$ cat config.mk
export PLATFORM = ihp-sg13g2
export DESIGN_NAME = record_arbiter
export DESIGN_NICKNAME = d
export VERILOG_FILES = /design/src/rtl/record_arbiter_pkg.sv /design/src/rtl/record_arbiter_rr_pick.sv /design/src/rtl/record_arbiter.sv
export SDC_FILE = /design/constraint.sdc
export NUM_CORES = 1
export LEC_CHECK = 0
export ABC_AREA = 1
export BUFFER_PORTS_ARGS = -buffer_cell sg13g2_buf_2
export CORE_ASPECT_RATIO = 0.8
export CORE_MARGIN = 24
export CORE_UTILIZATION = 47
export DETAILED_ROUTE_END_ITERATION = 12
export PLACE_DENSITY = 0.8
export SLEW_MARGIN = 20
export SYNTH_ARGS = -nofsm -noshare
export SYNTH_HDL_FRONTEND = slang
export SYNTH_HIERARCHICAL = 1
export SYNTH_SLANG_ARGS = --single-unit
$ cat constraint.sdc
create_clock -name clk -period 8.4 [get_ports clk]
set_input_delay 1.68 -clock clk [delete_from_list [all_inputs] [get_ports clk]]
set_output_delay 1.68 -clock clk [all_outputs]
set_load 0.005 [all_outputs]
$ cat src/rtl/record_arbiter_pkg.sv
// Shared types for the record arbiter: the record carried to the function unit
// and the arbiter FSM state encoding.
package record_arbiter_pkg;

    typedef struct packed {
        logic signed [31:0] x;
        logic        [31:0] y;
    } record_t;

    typedef enum logic [2:0] {
        IDLE,
        GRANT,
        SEND,
        WAIT,
        RETURN
    } arb_state_t;

endpackage

$ cat src/rtl/record_arbiter_rr_pick.sv
// Combinational round-robin picker: first set request at or after ptr, wrapping.
// Reusable by any scheduler that shares one unit among N requesters.
module rr_pick #(
    parameter int N    = 4,
    parameter int IDXW = $clog2(N)
) (
    input  logic [N-1:0]    req,
    input  logic [IDXW-1:0] ptr,
    output logic            valid,
    output logic [IDXW-1:0] idx
);

    logic [IDXW-1:0] cand;

    // Scan from the farthest offset down so the nearest request to ptr wins.
    always_comb begin
        valid = 1'b0;
        idx   = '0;
        cand  = '0;
        for (int k = N - 1; k >= 0; k--) begin
            cand = IDXW'((int'(ptr) + k) % N);
            if (req[cand]) begin
                valid = 1'b1;
                idx   = cand;
            end
        end
    end

endmodule

$ cat src/rtl/record_arbiter.sv
// Round-robin arbiter sharing one record->result function unit among N
// requesters, with a single transaction in flight and registered handshakes.
module record_arbiter
    import record_arbiter_pkg::*;
#(
    parameter int N    = 4,
    parameter int IDXW = $clog2(N)
) (
    input  logic            clk,
    input  logic            rst,
    input  record_t         req_in [N],
    input  logic [N-1:0]    req_in_sync,
    output logic [N-1:0]    req_in_notify,
    output record_t         fu_out,
    input  logic            fu_out_sync,
    output logic            fu_out_notify,
    input  logic [31:0]     fu_in,
    input  logic            fu_in_sync,
    output logic            fu_in_notify,
    output logic [31:0]     rsp_out [N],
    input  logic [N-1:0]    rsp_out_sync,
    output logic [N-1:0]    rsp_out_notify,
    output logic [IDXW-1:0] grant_id,
    output logic            busy
);

    localparam logic [N-1:0] ONE_HOT0 = N'(1);

    arb_state_t      state_reg, state_next;
    logic [IDXW-1:0] grant_reg, grant_next;
    logic [IDXW-1:0] ptr_reg, ptr_next;
    logic [N-1:0]    req_notify_reg, req_notify_next;
    record_t         fu_rec_reg, fu_rec_next;
    logic            fu_out_notify_reg, fu_out_notify_next;
    logic            fu_in_notify_reg, fu_in_notify_next;
    logic [N-1:0]    rsp_notify_reg, rsp_notify_next;
    logic [31:0]     rsp_data_reg [N];
    logic            rsp_we;
    logic            pick_valid;
    logic [IDXW-1:0] pick_idx;

    rr_pick #(.N(N), .IDXW(IDXW)) u_pick (
        .req   (req_in_sync),
        .ptr   (ptr_reg),
        .valid (pick_valid),
        .idx   (pick_idx)
    );

    always_ff @(posedge clk or posedge rst) begin
        if (rst) begin
            state_reg         <= IDLE;
            grant_reg         <= '0;
            ptr_reg           <= '0;
            req_notify_reg    <= '0;
            fu_rec_reg        <= '0;
            fu_out_notify_reg <= 1'b0;
            fu_in_notify_reg  <= 1'b0;
            rsp_notify_reg    <= '0;
        end else begin
            state_reg         <= state_next;
            grant_reg         <= grant_next;
            ptr_reg           <= ptr_next;
            req_notify_reg    <= req_notify_next;
            fu_rec_reg        <= fu_rec_next;
            fu_out_notify_reg <= fu_out_notify_next;
            fu_in_notify_reg  <= fu_in_notify_next;
            rsp_notify_reg    <= rsp_notify_next;
        end
    end

    // Each state waits only on its own partner's sync; everything else holds.
    always_comb begin
        state_next         = state_reg;
        grant_next         = grant_reg;
        ptr_next           = ptr_reg;
        req_notify_next    = req_notify_reg;
        fu_rec_next        = fu_rec_reg;
        fu_out_notify_next = fu_out_notify_reg;
        fu_in_notify_next  = fu_in_notify_reg;
        rsp_notify_next    = rsp_notify_reg;
        rsp_we             = 1'b0;
        case (state_reg)
            IDLE: begin
                if (pick_valid) begin
                    grant_next      = pick_idx;
                    req_notify_next = ONE_HOT0 << pick_idx;
                    state_next      = GRANT;
                end
            end
            GRANT: begin
                if (req_in_sync[grant_reg]) begin
                    fu_rec_next        = req_in[grant_reg];
                    req_notify_next    = '0;
                    fu_out_notify_next = 1'b1;
                    state_next         = SEND;
                end
            end
            SEND: begin
                if (fu_out_sync) begin
                    fu_out_notify_next = 1'b0;
                    fu_in_notify_next  = 1'b1;
                    state_next         = WAIT;
                end
            end
            WAIT: begin
                if (fu_in_sync) begin
                    rsp_we            = 1'b1;
                    fu_in_notify_next = 1'b0;
                    rsp_notify_next   = ONE_HOT0 << grant_reg;
                    state_next        = RETURN;
                end
            end
            RETURN: begin
                if (rsp_out_sync[grant_reg]) begin
                    rsp_notify_next = '0;
                    ptr_next        = (grant_reg == IDXW'(N - 1)) ? '0 : grant_reg + 1'b1;
                    state_next      = IDLE;
                end
            end
            default: state_next = IDLE;
        endcase
    end

    for (genvar gi = 0; gi < N; gi++) begin : g_rsp
        always_ff @(posedge clk or posedge rst) begin
            if (rst) begin
                rsp_data_reg[gi] <= '0;
            end else if (rsp_we && grant_reg == IDXW'(gi)) begin
                rsp_data_reg[gi] <= fu_in;
            end
        end
        assign rsp_out[gi] = rsp_data_reg[gi];
    end

    assign req_in_notify  = req_notify_reg;
    assign fu_out         = fu_rec_reg;
    assign fu_out_notify  = fu_out_notify_reg;
    assign fu_in_notify   = fu_in_notify_reg;
    assign rsp_out_notify = rsp_notify_reg;
    assign grant_id       = grant_reg;
    assign busy           = (state_reg != IDLE);

endmodule
== Word-level counts from Yosys, hierarchy flattened ==
Index checks and enable logic that the tools add are counted.

* Shift-type cells: 2
* Add/subtract/negate cells: 4
* Multiplexer cells: 44
* Reductions and logical operators: 19
* Order comparisons: 6
* Bitwise operators: 1
* Equal/unequal tests: 12

{| class="wikitable"
|+ Operator list
! kind !! number
|-
| $bmux 64 s2 || 1
|-
| $mux 64 || 2
|-
| $mux 1 || 16
|-
| $mux 4 || 4
|-
| $pmux 4 s2 || 2
|-
| $lt 2x3->1 const B || 5
|-
| $mux 3 || 5
|-
| $pmux 3 s5 || 1
|-
| $bmux 1 s2 || 6
|-
| $reduce_and 3->1 || 4
|-
| $mux 2 || 5
|-
| $ne 2x2->1 const B || 5
|-
| $reduce_bool 2->1 || 4
|-
| $shl 1x2->4 const A || 2
|-
| $eq 3x2->1 const B || 2
|-
| $reduce_and 2->1 || 3
|-
| $reduce_and 5->1 || 1
|-
| $add 2x1->2 const B || 2
|-
| $add 2x2->2 const B || 2
|-
| $eq 2x2->1 const B || 2
|-
| $logic_and 1x1->1 || 4
|-
| $pmux 1 s2 || 2
|-
| $eq 3x1->1 const B || 1
|-
| $eq 3x3->1 const B || 1
|-
| 6 further kinds || 6
|}

* Register bits: 209
* Input port bits: 300
* Logic and storage cells: 101

== Logic depth before layout (Yosys ltp) ==
Gate-level depths: netlist (run 1).

* Depth in word-level cells: 10
* Gate-level depth with buffers: 14
* Depth with buffers taken out: 13

== By module ==
The synthesis (run 1) kept the hierarchy.

{| class="wikitable"
|+ Modules (own cells, without submodules)
! module !! cells an instance !! sequential area each (µm²) !! times used !! area each (µm²)
|-
| record_arbiter || 996 || 10238.7 || 1 || 17273.7
|-
| rr_pick || 38 || 0.0 || 1 || 401.0
|}

== Worst setup path after synthesis (run 1) ==
OpenSTA, ideal clock, no wires.

* Kind: in2reg
* Start: in req_in_sync[2]
* End: reg req_notify_reg[0] (netlist: req_in_notify[0])
* Stages on the path: 9
* Buffers on the path: 1
* Library setup time: 0.119 ns
* Setup slack: 5.968 ns
* Arrival: 2.313 ns
* Required time: 8.281 ns
* Cells stage by stage: nand2_1 nand2_2 nor2_1 nand2_1 nand3_1 buf_1 nand2_1 nand2_1 nand2_1

{| class="wikitable"
|+ RTL lines
! item !! line !! RTL
|-
| start: declaration || record_arbiter.sv:12 || <nowiki>input logic [N-1:0] req_in_sync,</nowiki>
|-
| $bmux 1 s2 || record_arbiter_rr_pick.sv:22 || <nowiki>if (req[cand]) begin</nowiki>
|-
| $mux 1 (implied by the code) || record_arbiter_rr_pick.sv:22 ||
|-
| $mux 1 (3 in a row) || record_arbiter_rr_pick.sv:22 ||
|-
| $mux 1 * || record_arbiter_rr_pick.sv:22 ||
|-
| via pick_valid || record_arbiter.sv:39 || <nowiki>logic pick_valid;</nowiki>
|-
| $ne 2x2->1 (no line) * || n/a ||
|-
| $reduce_and 3->1 (no line) * || n/a ||
|-
| end signal: assignment || record_arbiter.sv:63 || <nowiki>req_notify_reg <= req_notify_next;</nowiki>
|-
| end: declaration || record_arbiter.sv:32 || <nowiki>logic [N-1:0] req_notify_reg, req_notify_next;</nowiki>
|}

Mark *: on every way through the listed nets, which the timed path passes. The rest lies on a longest branch. The select of a mux whose other input is x is not followed.
A chain may end at the register's enable or synchronous reset.

== Worst setup path in the final report (run 1) ==
* Start: in fu_in_sync
* End: reg rsp_data_reg, in the netlist rsp_out[89]

* Cells in the longest elaborated chain, start to end: 3

{| class="wikitable"
|+ Ends and longest elaborated chain
! item !! line !! RTL
|-
| start: declaration || record_arbiter.sv:18 || <nowiki>input logic fu_in_sync,</nowiki>
|-
| $mux 1 || record_arbiter.sv:106 || <nowiki>if (fu_in_sync) begin</nowiki>
|-
| $mux 1 || record_arbiter.sv:82 || <nowiki>case (state_reg)</nowiki>
|-
| $logic_and 1x1->1 || record_arbiter.sv:128 || <nowiki>end else if (rsp_we && grant_reg == IDXW'(gi)) begin</nowiki>
|-
| end signal: indexed assignment || record_arbiter.sv:129 || <nowiki>rsp_data_reg[gi] <= fu_in;</nowiki>
|-
| end: declaration || record_arbiter.sv:37 || <nowiki>logic [31:0] rsp_data_reg [N];</nowiki>
|}

No other way between the ends.

==> results of run 1 <==
==> worst paths after layout <==
check                      slack [ns]                       end                      from
max reg2reg                      6.21     fu_out[8]$_DFFE_PP0P_   grant_id[1]$_DFFE_PP0P_
min reg2reg                      0.29  rsp_out[124]$_DFFE_PP0P_  rsp_out[124]$_DFFE_PP0P_
max in group asynchronous        5.53    fu_out[29]$_DFFE_PP0P_                       rst
max                              5.42   rsp_out[89]$_DFFE_PP0P_                fu_in_sync
min in group asynchronous        1.72    rsp_out[1]$_DFFE_PP0P_                       rst
min                              0.29  rsp_out[124]$_DFFE_PP0P_  rsp_out[124]$_DFFE_PP0P_
==> cells in the mapped netlist, drive strengths merged <==
library cell    n  area (um2)
a21oi          65         590
a22oi         128        1390
and2           64         581
buf            76         978
dfrbpq        209       10200
inv            49         279
nand2         185        1380
nand2b          2        18.1
nand3          23         209
nand3b          1        12.7
nor2           87         664
nor2b           1        9.07
nor3            7        78.0
o21ai         135        1220
xnor2           1        14.5
xor2            1        14.5
==> kinds of logic (layout without fill, tap and decap cells) <==
| kind of cell | count (synthesis) | in the layout | synth area share |
|---|---|---|---|
| AOI/OAI and AO/OA | 328 | 328 | 0.181 |
| xor gates and xnor gates | 2 | 2 | 0.00164 |
| buffers and inverters | 125 | 725 | 0.0711 |
| DFF | 209 | 209 | 0.579 |
| and+or+nand+nor | 370 | 370 | 0.167 |
==> routing by layer <==
metal,vias to the layer above,share of wire,global-route usage
Metal4,4,0.043,0.00439
Metal2,4724,0.56,0.309
Metal1,4917,-,-
Metal5,-,0.00066,0
Metal3,309,0.40,0.164
==> layout make-up <==
class / count / area [um2] / share of cell area
clock buffer: 34 / 1430 / 0.0605
clock inverter: 1 / 5.44 / 0.000230
inverter: 49 / 279 / 0.0118
multi-input combinational: 700 / 6180 / 0.261
sequential: 209 / 10200 / 0.432
timing repair buffer: 641 / 5570 / 0.235
==> critical path: cells and delay by family <==
family	cells	cell delay, ns
compound gates	1	0.10
simple gates	2	0.41
buf+inv	7	0.94
==> metrics by stage <==
stage	util	worst slack, ns	hold WS (ns)	instances
after detailed placement	0.605	5.12	0.280	1599
after floorplan	-	2.97	0.274	1034
after CTS	0.644	5.44	0.289	1634
after global routing	0.644	5.30	0.301	1634
final	0.644	5.42	0.289	1634
after global placement	0.605	5.21	0.277	1599
==> report_power, final <==
group / internal, W / switching (W)
Combinational: 0.000530 / 0.000671
Clock: 0.000542 / 0.000277
Sequential: 0.00194 / 0.000158
Total: 0.00301 / 0.00111
==> insert_results.sql, run 1 <==
INSERT INTO impl_metrics (metric_group, metric, value, unit) VALUES
('detailed_routing', 'antenna_violating_nets_post_route', '0', ''),
('floorplanning', 'die_area', '58700', 'um2'),
('clock_tree', 'cts.htree.levels', '2', ''),
('final_layout', 'num_antenna_cells', '0', ''),
('detailed_routing', 'wire_per_inst', '33.3', 'um'),
('synthesis', 'synth_cells', '1034', ''),
('sta', 'fin_crit', '2.98', 'ns'),
('synthesis', 'syn-mean-instance-area', '17.1', 'um2'),
('critical_path', 'largest_stage_delay_worst_path', '0.24', 'ns'),
('sta', 'rsz0062_at_grt', 'no', ''),
('synthesis', 'ys_ff_latch', '209', ''),
('sta', 'rel_slew_slack', '0.843', ''),
('clock_tree', 'clk_transition_reported_paths', '0.03', 'ns'),
('clock_tree', 'postCtsSetupRepairBufs', '0', ''),
('sta', 'period_share', '0.355', ''),
('critical_path', 'criticalPathCategory', 'input port to flip-flop', ''),
('sta', 'max_fanout_violation_count', '0', ''),
('clock_tree', 'maximum_clock_path_buffer_count', '3', ''),
('floorplanning', 'die_h', '221', 'um'),
('global_route', 'first_global_vias', '9971', ''),
('critical_path', 'required', '8.56', 'ns'),
('sta', 'setup-tns-final', '0', 'ns'),
('placed_design', 'place.port_buffers', '504', ''),
('detailed_routing', 'dr_total_vias', '9954', ''),
('detailed_routing', 'post_drt_via_cell_ratio', '6.09', ''),
('critical_path', 'cp_cell_sequence', 'buf_2 > nand3_1 > inv_4 > nand2_1 > buf_1 > buf_1 > buf_1 > buf_1 > buf_1 > o21ai_1', ''),
('critical_path', 'slowest_stage_cell_on_the_critical_path', 'sg13g2_nand3_1', ''),
('global_route', 'first_pass_grt_wire_length', '77500', 'um'),
('power_and_ir_drop', 'power.ir.vdd_worst', '4.56', 'mV'),
('final_layout', 'most_frequent_cells_in_the_layout', 'sg13g2_buf_2, sg13g2_dfrbpq_1, sg13g2_nand2_1', ''),
('floorplanning', 'io_pins', '505', ''),
('clock_tree', 'postCtsResizedCells', '0', ''),
('final_layout', 'finalInstanceArea', '23700', 'um2'),
('final_layout', 'final_net_count', '1933', ''),
('sta', 'finalSetupViolations', '0', ''),
('status', 'outcome', 'finished clean', ''),
('placed_design', 'detailed_placement_hpwl', '46200', 'um'),
('critical_path', 'cp.arrival', '3.13', 'ns'),
('final_layout', 'largest_register_ff_count', '128', ''),
('synthesis', 'synth.yosys.warnings', '4', ''),
('worst_hold_path', 'worstHoldPathCells', '2', ''),
('global_route', 'globalRouteOverflowTotal', '0', ''),
('detailed_routing', 'dr_wl_metal4', '2350', 'um'),
('detailed_routing', 'post_route_metal2_wirelength', '30300', 'um'),
('clock_tree', 'clock-root-buffer', 'sg13g2_buf_8', ''),
('clock_tree', 'ctsHoldBuffers', '0', ''),
('power_and_ir_drop', 'power.static_leakage', '1000', 'nW'),
('clock_tree', 'numCtsBuffers', '32', ''),
('synthesis', 'synthesis.area', '17700', 'um2'),
('floorplanning', 'fp.coreArea', '36800', 'um2'),
('placed_design', 'dpl-instance-area', '22300', 'um2'),
('detailed_routing', 'route.metal3.wl', '21700', 'um'),
('critical_path', 'crit_path_frequent_cell', 'sg13g2_buf_1', ''),
('sta', 'final_hold_viol_count', '0', ''),
('final_layout', 'final_layout_size_suffix_gt1_frac', '0.343', ''),
('sta', 'timing.clock.skew', '0.00794', 'ns'),
('power_and_ir_drop', 'p_total', '0.00412', 'W'),
('final_layout', 'mostFrequentLayoutCell', 'sg13g2_buf_2', ''),
('critical_path', 'worst_r2r_path_depth', '12', ''),
('sta', 'max_slew.worst_pin.slew', '0.394', 'ns'),
('sta', 'slew_viol_final', '0', ''),
('floorplanning', 'die_w', '265', 'um'),
('global_route', 'antenna_found_initial', '0', ''),
('global_route', 'track_usage', '0.115', ''),
('worst_hold_path', 'hold_crit_path_type', 'flip-flop to flip-flop', ''),
('sta', 'fmax', '0.336', 'GHz'),
('placed_design', 'globalplace.congestion', '0.608', ''),
('final_layout', 'syn2layout_area_growth', '34.1', '%'),
('clock_tree', 'cts.sink_count', '209', ''),
('critical_path', 'worst_setup_start_kind', 'input port', ''),
('global_route', 'grt_start_max_net_pins', '9', '');
Power figures use the tool's default switching activity.
==> inputs of run 2 (changes only) <==
Settings changed: ABC_AREA 1 to 0, CORE_UTILIZATION 47 to 44, PLACE_DENSITY 0.8 to 0.79.
Clock period 8.4 ns to 2.6 ns, I/O delays scaled along.
==> insert_results.sql, run 2 <==
INSERT INTO impl_metrics (metric_group, metric, value, unit) VALUES
('power_and_ir_drop', 'power_density', '596', 'nW/um2'),
('power_and_ir_drop', 'power.ir.vdd_worst', '7.09', 'mV'),
('job', 'drv_cap', '0', ''),
('final_layout', 'syn2layout_area_growth', '34.8', '%'),
('global_route', 'globalRouteOverflowTotal', '0', ''),
('synthesis', 'ys_ff_latch', '209', ''),
('floorplanning', 'io_pins', '505', ''),
('critical_path', 'max_fanout_on_critical_path', '8', ''),
('placed_design', 'place.port_buffers', '504', ''),
('detailed_routing', 'route.final.wire_length', '50400', 'um'),
('final_layout', 'num_antenna_cells', '0', ''),
('synthesis', 'syn-num-nets', '900', ''),
('critical_path', 'setup.worst_path.end_class', 'flip-flop', ''),
('detailed_routing', 'wire_per_inst', '42.3', 'um'),
('synthesis', 'yosys-top-cells-area', 'sg13g2_dfrbpq_1, sg13g2_mux2_1, sg13g2_mux4_1', ''),
('detailed_routing', 'dr_total_vias', '7333', ''),
('critical_path', 'criticalPathCategory', 'flip-flop to flip-flop', ''),
('sta', 'rel_slew_slack', '0.759', ''),
('final_layout', 'mostFrequentLayoutCell', 'sg13g2_buf_2', ''),
('sta', 'fmax', '0.582', 'GHz'),
('final_layout', 'final_layout_size_suffix_gt1_frac', '0.465', ''),
('global_route', 'first_pass_grt_wire_length', '70000', 'um'),
('placed_design', 'detailed_placement_hpwl', '42800', 'um'),
('status', 'outcome', 'finished clean', ''),
('sta', 'period_share', '0.661', ''),
('sta', 'final_hold_viol_count', '0', ''),
('floorplanning', 'die_area', '61800', 'um2'),
('sta', 'timing.clock.skew', '0.00561', 'ns'),
('clock_tree', 'clk_latency', '0.30', 'ns'),
('global_route', 'grt_start_max_net_pins', '9', ''),
('critical_path', 'cp.arrival', '1.89', 'ns'),
('clock_tree', 'cts_tree', 'done', ''),
('final_layout', 'final_net_count', '1489', ''),
('floorplanning', 'die_w', '272', 'um'),
('sta', 'worst_hold_slack', '0.293', 'ns'),
('sta', 'setup-tns-final', '0', 'ns'),
('clock_tree', 'cts.htree.levels', '2', ''),
('clock_tree', 'postCtsResizedCells', '0', ''),
('placed_design', 'dpl-instance-area', '22400', 'um2'),
('detailed_routing', 'antenna_violating_nets_post_route', '0', ''),
('critical_path', 'worst_setup_start_kind', 'flip-flop', ''),
('sta', 'max_fanout_violation_count', '0', ''),
('synthesis', 'synthesis.area', '17700', 'um2'),
('synthesis', 'synthFlopType', 'sg13g2_dfrbpq_1', ''),
('sta', 'fin_crit', '1.72', 'ns'),
('clock_tree', 'cts.sink_count', '209', ''),
('worst_hold_path', 'hold_crit_path_type', 'flip-flop to flip-flop', ''),
('global_route', 'antenna_found_initial', '0', ''),
('sta', 'max_slew.worst_pin.slew', '0.604', 'ns'),
('placed_design', 'globalplace.congestion', '0.618', ''),
('synthesis', 'post_synth_num_cell_types', '31', ''),
('floorplanning', 'initial_core_utilization', '0.454', ''),
('clock_tree', 'numCtsBuffers', '32', ''),
('global_route', 'first_global_vias', '8028', ''),
('floorplanning', 'core.rowCount', '46', ''),
('floorplanning', 'fp.coreArea', '38900', 'um2'),
('power_and_ir_drop', 'power.static_leakage', '1160', 'nW'),
('floorplanning', 'floorplan.tapcells', '0', ''),
('clock_tree', 'maximum_clock_path_buffer_count', '3', ''),
('detailed_routing', 'first_pass_iters', '4', ''),
('global_route', 'track_usage', '0.102', ''),
('floorplanning', 'die_h', '227', 'um'),
('synthesis', 'post-synth-top-area-cell', 'sg13g2_dfrbpq_1', ''),
('final_layout', 'largest_register_ff_count', '128', ''),
('clock_tree', 'clk_transition_reported_paths', '0.03', 'ns'),
('sta', 'finalSetupViolations', '0', ''),
('sta', 'slew_viol_final', '0', ''),
('clock_tree', 'postCtsSetupRepairBufs', '0', ''),
('synthesis', 'most_repeated_cell_in_the_gate_level_netlist_after_synthesis', 'sg13g2_dfrbpq_1', ''),
('synthesis', 'syn-mean-instance-area', '29.5', 'um2'),
('detailed_routing', 'post_drt_via_cell_ratio', '6.16', ''),
('synthesis', 'synth_cells', '600', ''),
('synthesis', 'synth.yosys.warnings', '4', ''),
('clock_tree', 'ctsHoldBuffers', '0', ''),
('final_layout', 'fillers', '1809', ''),
('synthesis', 'yosysSeqAreaShare', '0.579', ''),
('detailed_routing', 'drc', '0', ''),
('clock_tree', 'clock-root-buffer', 'sg13g2_buf_8', ''),
('detailed_routing', 'drt_iter0_drc', '296', ''),
('final_layout', 'finalInstanceArea', '23800', 'um2'),
('final_layout', 'most_frequent_cells_in_the_layout', 'sg13g2_buf_2, sg13g2_dfrbpq_1, sg13g2_mux2_1', ''),
('synthesis', 'synth.top_cell.area_share', '0.579', ''),
('critical_path', 'required', '2.77', 'ns'),
('synthesis', 'synth.top_cells.by_count', 'sg13g2_dfrbpq_1, sg13g2_mux2_1, sg13g2_mux4_1, sg13g2_buf_2, sg13g2_o21ai_1', ''),
('sta', 'rsz0062_at_grt', 'no', '');
## run 2: metal layers
layer,up-vias,global-route usage,wire length (um)
Metal5,-,0,0
Metal4,0,0.00146,687
Metal3,115,0.164,22800
Metal2,3529,0.253,26900
Metal1,3689,-,-
## run 2: area by class of cell
| type | instances | area (um2) | area share |
|---|---|---|---|
| clock buffer | 34 | 1430 | 0.0602 |
| clock inverter | 1 | 5.44 | 0.000228 |
| inverter | 11 | 61.7 | 0.00259 |
| multi-input combinational | 336 | 6800 | 0.285 |
| sequential | 209 | 10200 | 0.430 |
| timing repair buffer | 599 | 5290 | 0.222 |
## run 2: power breakdown
part           switching [W]  internal, W
Clock               0.000922      0.00175
Combinational        0.00177      0.00279
Sequential          0.000549      0.00643
## run 2: worst paths after layout
check / from / end / slack [ns] / depth (start not counted)
max reg2reg: grant_id[0]$_DFFE_PP0P_ / fu_out[49]$_DFFE_PP0P_ / 0.88 / 6
max: grant_id[0]$_DFFE_PP0P_ / fu_out[49]$_DFFE_PP0P_ / 0.88 / 6
min reg2reg: req_in_notify[2]$_DFFE_PP0P_ / req_in_notify[2]$_DFFE_PP0P_ / 0.29 / 2
min: req_in_notify[2]$_DFFE_PP0P_ / req_in_notify[2]$_DFFE_PP0P_ / 0.29 / 2
min in group asynchronous: rst / rsp_out[45]$_DFFE_PP0P_ / 0.53 / 2
max in group asynchronous: rst / rsp_out[114]$_DFFE_PP0P_ / 1.27 / 5
## run 2: cell families (layout without fill, tap and decap cells)
group | Yosys count | after routing | share of synthesized area
mux | 262 | 262 | 0.343
flops | 209 | 209 | 0.579
buf+inv | 55 | 645 | 0.0361
simple gates | 43 | 43 | 0.0239
compound gates | 31 | 31 | 0.0172
## run 2: through the flow
| stage | total power, W | instances | setup slack, ns | util |
|---|---|---|---|---|
| 2_1_floorplan | 0.00962 | 600 | 0.0756 | - |
| 3_3_place_gp | 0.0115 | 1155 | 0.715 | 0.576 |
| 3_5_place_dp | 0.0116 | 1155 | 0.671 | 0.576 |
| 4_1_cts | 0.0143 | 1190 | 0.870 | 0.613 |
| 5_1_grt | 0.0148 | 1190 | 0.768 | 0.613 |
| 6_report | 0.0142 | 1190 | 0.881 | 0.613 |
## run 2: worst max-delay path, stage by stage, from the launching register on
cell,delay (ns)
sg13g2_dfrbpq_1,0.29
sg13g2_buf_1,0.25
sg13g2_buf_2,0.21
sg13g2_buf_1,0.23
sg13g2_buf_1,0.26
sg13g2_mux4_1,0.21
sg13g2_mux2_1,0.14
==> inputs of run 3 (changes only) <==
Settings changed: CORE_UTILIZATION 44 to 47, PLACE_DENSITY 0.79 to 0.8.
Clock period 2.6 ns to 1.6 ns, I/O delays scaled along.
==> insert_results.sql, run 3 (synthesis gave the netlist of run 2 again) <==
INSERT INTO impl_metrics (metric_group, metric, value, unit) VALUES
('detailed_routing', 'drc', '0', ''),
('floorplanning', 'die_h', '221', 'um'),
('sta', 'fin_crit', '1.48', 'ns'),
('placed_design', 'globalplace.congestion', '0.667', ''),
('global_route', 'first_pass_grt_wire_length', '71700', 'um'),
('sta', 'setup-tns-final', '0', 'ns'),
('critical_path', 'cp-endpoint', 'grant_id[0]', ''),
('sta', 'rsz0062_at_grt', 'no', ''),
('clock_tree', 'cts.htree.levels', '2', ''),
('floorplanning', 'initial_core_utilization', '0.480', ''),
('critical_path', 'critical_path.startpoint', 'grant_id[0]$_DFFE_PP0P_', ''),
('final_layout', 'most_frequent_cells_in_the_layout', 'sg13g2_buf_2, sg13g2_dfrbpq_1, sg13g2_mux2_1', ''),
('sta', 'period_share', '0.923', ''),
('floorplanning', 'floorplan.tapcells', '0', ''),
('power_and_ir_drop', 'power.ir.vdd_worst', '7.61', 'mV'),
('detailed_routing', 'wire_per_inst', '43.2', 'um'),
('sta', 'fmax', '0.677', 'GHz'),
('final_layout', 'final_layout_size_suffix_gt1_frac', '0.482', ''),
('final_layout', 'finalInstanceArea', '24000', 'um2'),
('placed_design', 'dp_slack', '0.121', 'ns'),
('clock_tree', 'cts_tree', 'done', ''),
('sta', 'max_fanout_violation_count', '0', ''),
('floorplanning', 'die_area', '58600', 'um2'),
('critical_path', 'ff2ff_setup_slack', '0.25', 'ns'),
('global_route', 'grt_start_max_net_pins', '9', ''),
('floorplanning', 'die_w', '265', 'um'),
('critical_path', 'max_fanout_on_critical_path', '8', ''),
('critical_path', 'rr_endpoint', 'fu_out[7]$_DFFE_PP0P_', ''),
('critical_path', 'criticalPathCategory', 'flip-flop to primary output', ''),
('critical_path', 'slowest_stage_cell_on_the_critical_path', 'sg13g2_dfrbpq_2', ''),
('floorplanning', 'fp.coreArea', '36800', 'um2'),
('global_route', 'antenna_found_initial', '0', ''),
('worst_hold_path', 'hold_crit_path_type', 'input port to flip-flop', ''),
('sta', 'finalSetupViolations', '0', ''),
('placed_design', 'detailed_placement_hpwl', '44200', 'um'),
('final_layout', 'mostFrequentLayoutCell', 'sg13g2_buf_2', ''),
('floorplanning', 'core.rowCount', '45', ''),
('placed_design', 'dpl-instance-area', '22600', 'um2'),
('sta', 'slew_viol_final', '0', ''),
('placed_design', 'place.port_buffers', '504', ''),
('power_and_ir_drop', 'p_total', '0.0232', 'W'),
('sta', 'worst_hold_slack', '0.232', 'ns'),
('sta', 'final_hold_viol_count', '0', ''),
('critical_path', 'worst_setup_start_kind', 'flip-flop', ''),
('critical_path', 'largest_stage_delay_worst_path', '0.25', 'ns'),
('detailed_routing', 'antenna_violating_nets_post_route', '0', ''),
('sta', 'max_slew.worst_pin.slew', '0.378', 'ns'),
('clock_tree', 'clk_transition_reported_paths', '0.03', 'ns'),
('power_and_ir_drop', 'power_density', '965', 'nW/um2'),
('critical_path', 'setup.worst_path.end_class', 'primary output', ''),
('critical_path', 'worstReg2RegStart', 'grant_id[1]$_DFFE_PP0P_', ''),
('status', 'outcome', 'finished clean', ''),
('critical_path', 'required', '1.28', 'ns'),
('job', 'drv_cap', '0', ''),
('clock_tree', 'clk_latency', '0.30', 'ns'),
('detailed_routing', 'first_pass_iters', '4', ''),
('critical_path', 'worst_r2r_path_depth', '4', ''),
('clock_tree', 'cts.sink_count', '209', ''),
('detailed_routing', 'dr_total_vias', '7350', ''),
('final_layout', 'final_net_count', '1497', ''),
('detailed_routing', 'post_drt_via_cell_ratio', '6.14', ''),
('sta', 'final.setup.worst_slack', '0.123', 'ns'),
('sta', 'rel_slew_slack', '0.849', ''),
('clock_tree', 'clock-root-buffer', 'sg13g2_buf_8', ''),
('global_route', 'first_global_vias', '8196', ''),
('critical_path', 'crit_path_frequent_cell', 'sg13g2_buf_2', ''),
('final_layout', 'largest_register_ff_count', '128', ''),
('clock_tree', 'postCtsSetupRepairBufs', '0', ''),
('clock_tree', 'maximum_clock_path_buffer_count', '3', ''),
('final_layout', 'syn2layout_area_growth', '35.9', '%'),
('critical_path', 'cp_cell_sequence', 'buf_4 > buf_2 > buf_2 > buf_2', ''),
('global_route', 'globalRouteOverflowTotal', '0', ''),
('final_layout', 'num_antenna_cells', '0', ''),
('clock_tree', 'numCtsBuffers', '32', ''),
('detailed_routing', 'drt_iter0_drc', '337', ''),
('global_route', 'track_usage', '0.112', ''),
('power_and_ir_drop', 'power.static_leakage', '1020', 'nW'),
('detailed_routing', 'route.final.wire_length', '51700', 'um'),
('critical_path', 'cp.arrival', '1.16', 'ns'),
('floorplanning', 'io_pins', '505', ''),
('sta', 'timing.clock.skew', '0.0106', 'ns');
==> run 3: power breakdown <==
group | total (W) | switching, W | internal, W
clock network | 0.00431 | 0.00146 | 0.00285
logic | 0.00751 | 0.00291 | 0.00460
registers | 0.0113 | 0.000888 | 0.0105
==> run 3: area by class of cell <==
cell class,count,area (um2)
inverters,11,65.3
clock buffers,34,1430
repair buffers,607,5470
fillers,1654,12800
clock inverters,1,5.44
flip-flops and latches,209,10200
multi-input cells,336,6800
==> run 3: stage by stage <==
| step | utilization | cells |
|---|---|---|
| after global placement | 0.613 | 1163 |
| after global routing | 0.652 | 1198 |
| final | 0.652 | 1198 |
| after detailed placement | 0.613 | 1163 |
| after floorplan | - | 600 |
| after CTS | 0.652 | 1198 |
==> run 3: worst max-delay path: cells and delay by family, from the launching register on <==
kind                   cells  cell delay [ns]
buffers and inverters      4             0.60
DFF                        1             0.25
==> run 3: metal layers <==
metal | routed length (um) | global-route usage | vias to the layer above | share of wire
Metal5 | 139 | 0 | - | 0.0027
Metal4 | 1480 | 0.00432 | 4 | 0.029
Metal3 | 23000 | 0.177 | 150 | 0.44
Metal2 | 27100 | 0.276 | 3505 | 0.52
Metal1 | - | - | 3691 | -
==> run 3: timing repair <==
action,CTS,global route
hold buffers,0,0
gates resized for setup,2,1
hold endpoints to repair,0,0
setup endpoints to repair,1,1
gates cloned,0,0
==> run 3: how the worst min path moves through the flow <==
stage / startpoint / cells past startpoint / endpoint
after floorplan: req_in_notify[1]$_DFFE_PP0P_ / 2 / req_in_notify[1]$_DFFE_PP0P_
after global placement: req_in_notify[2]$_DFFE_PP0P_ / 2 / req_in_notify[2]$_DFFE_PP0P_
after detailed placement: req_in_notify[0]$_DFFE_PP0P_ / 2 / req_in_notify[0]$_DFFE_PP0P_
after CTS: fu_in[2] / 2 / rsp_out[66]$_DFFE_PP0P_
after global routing: fu_in[2] / 2 / rsp_out[34]$_DFFE_PP0P_
final: fu_in[5] / 2 / rsp_out[5]$_DFFE_PP0P_
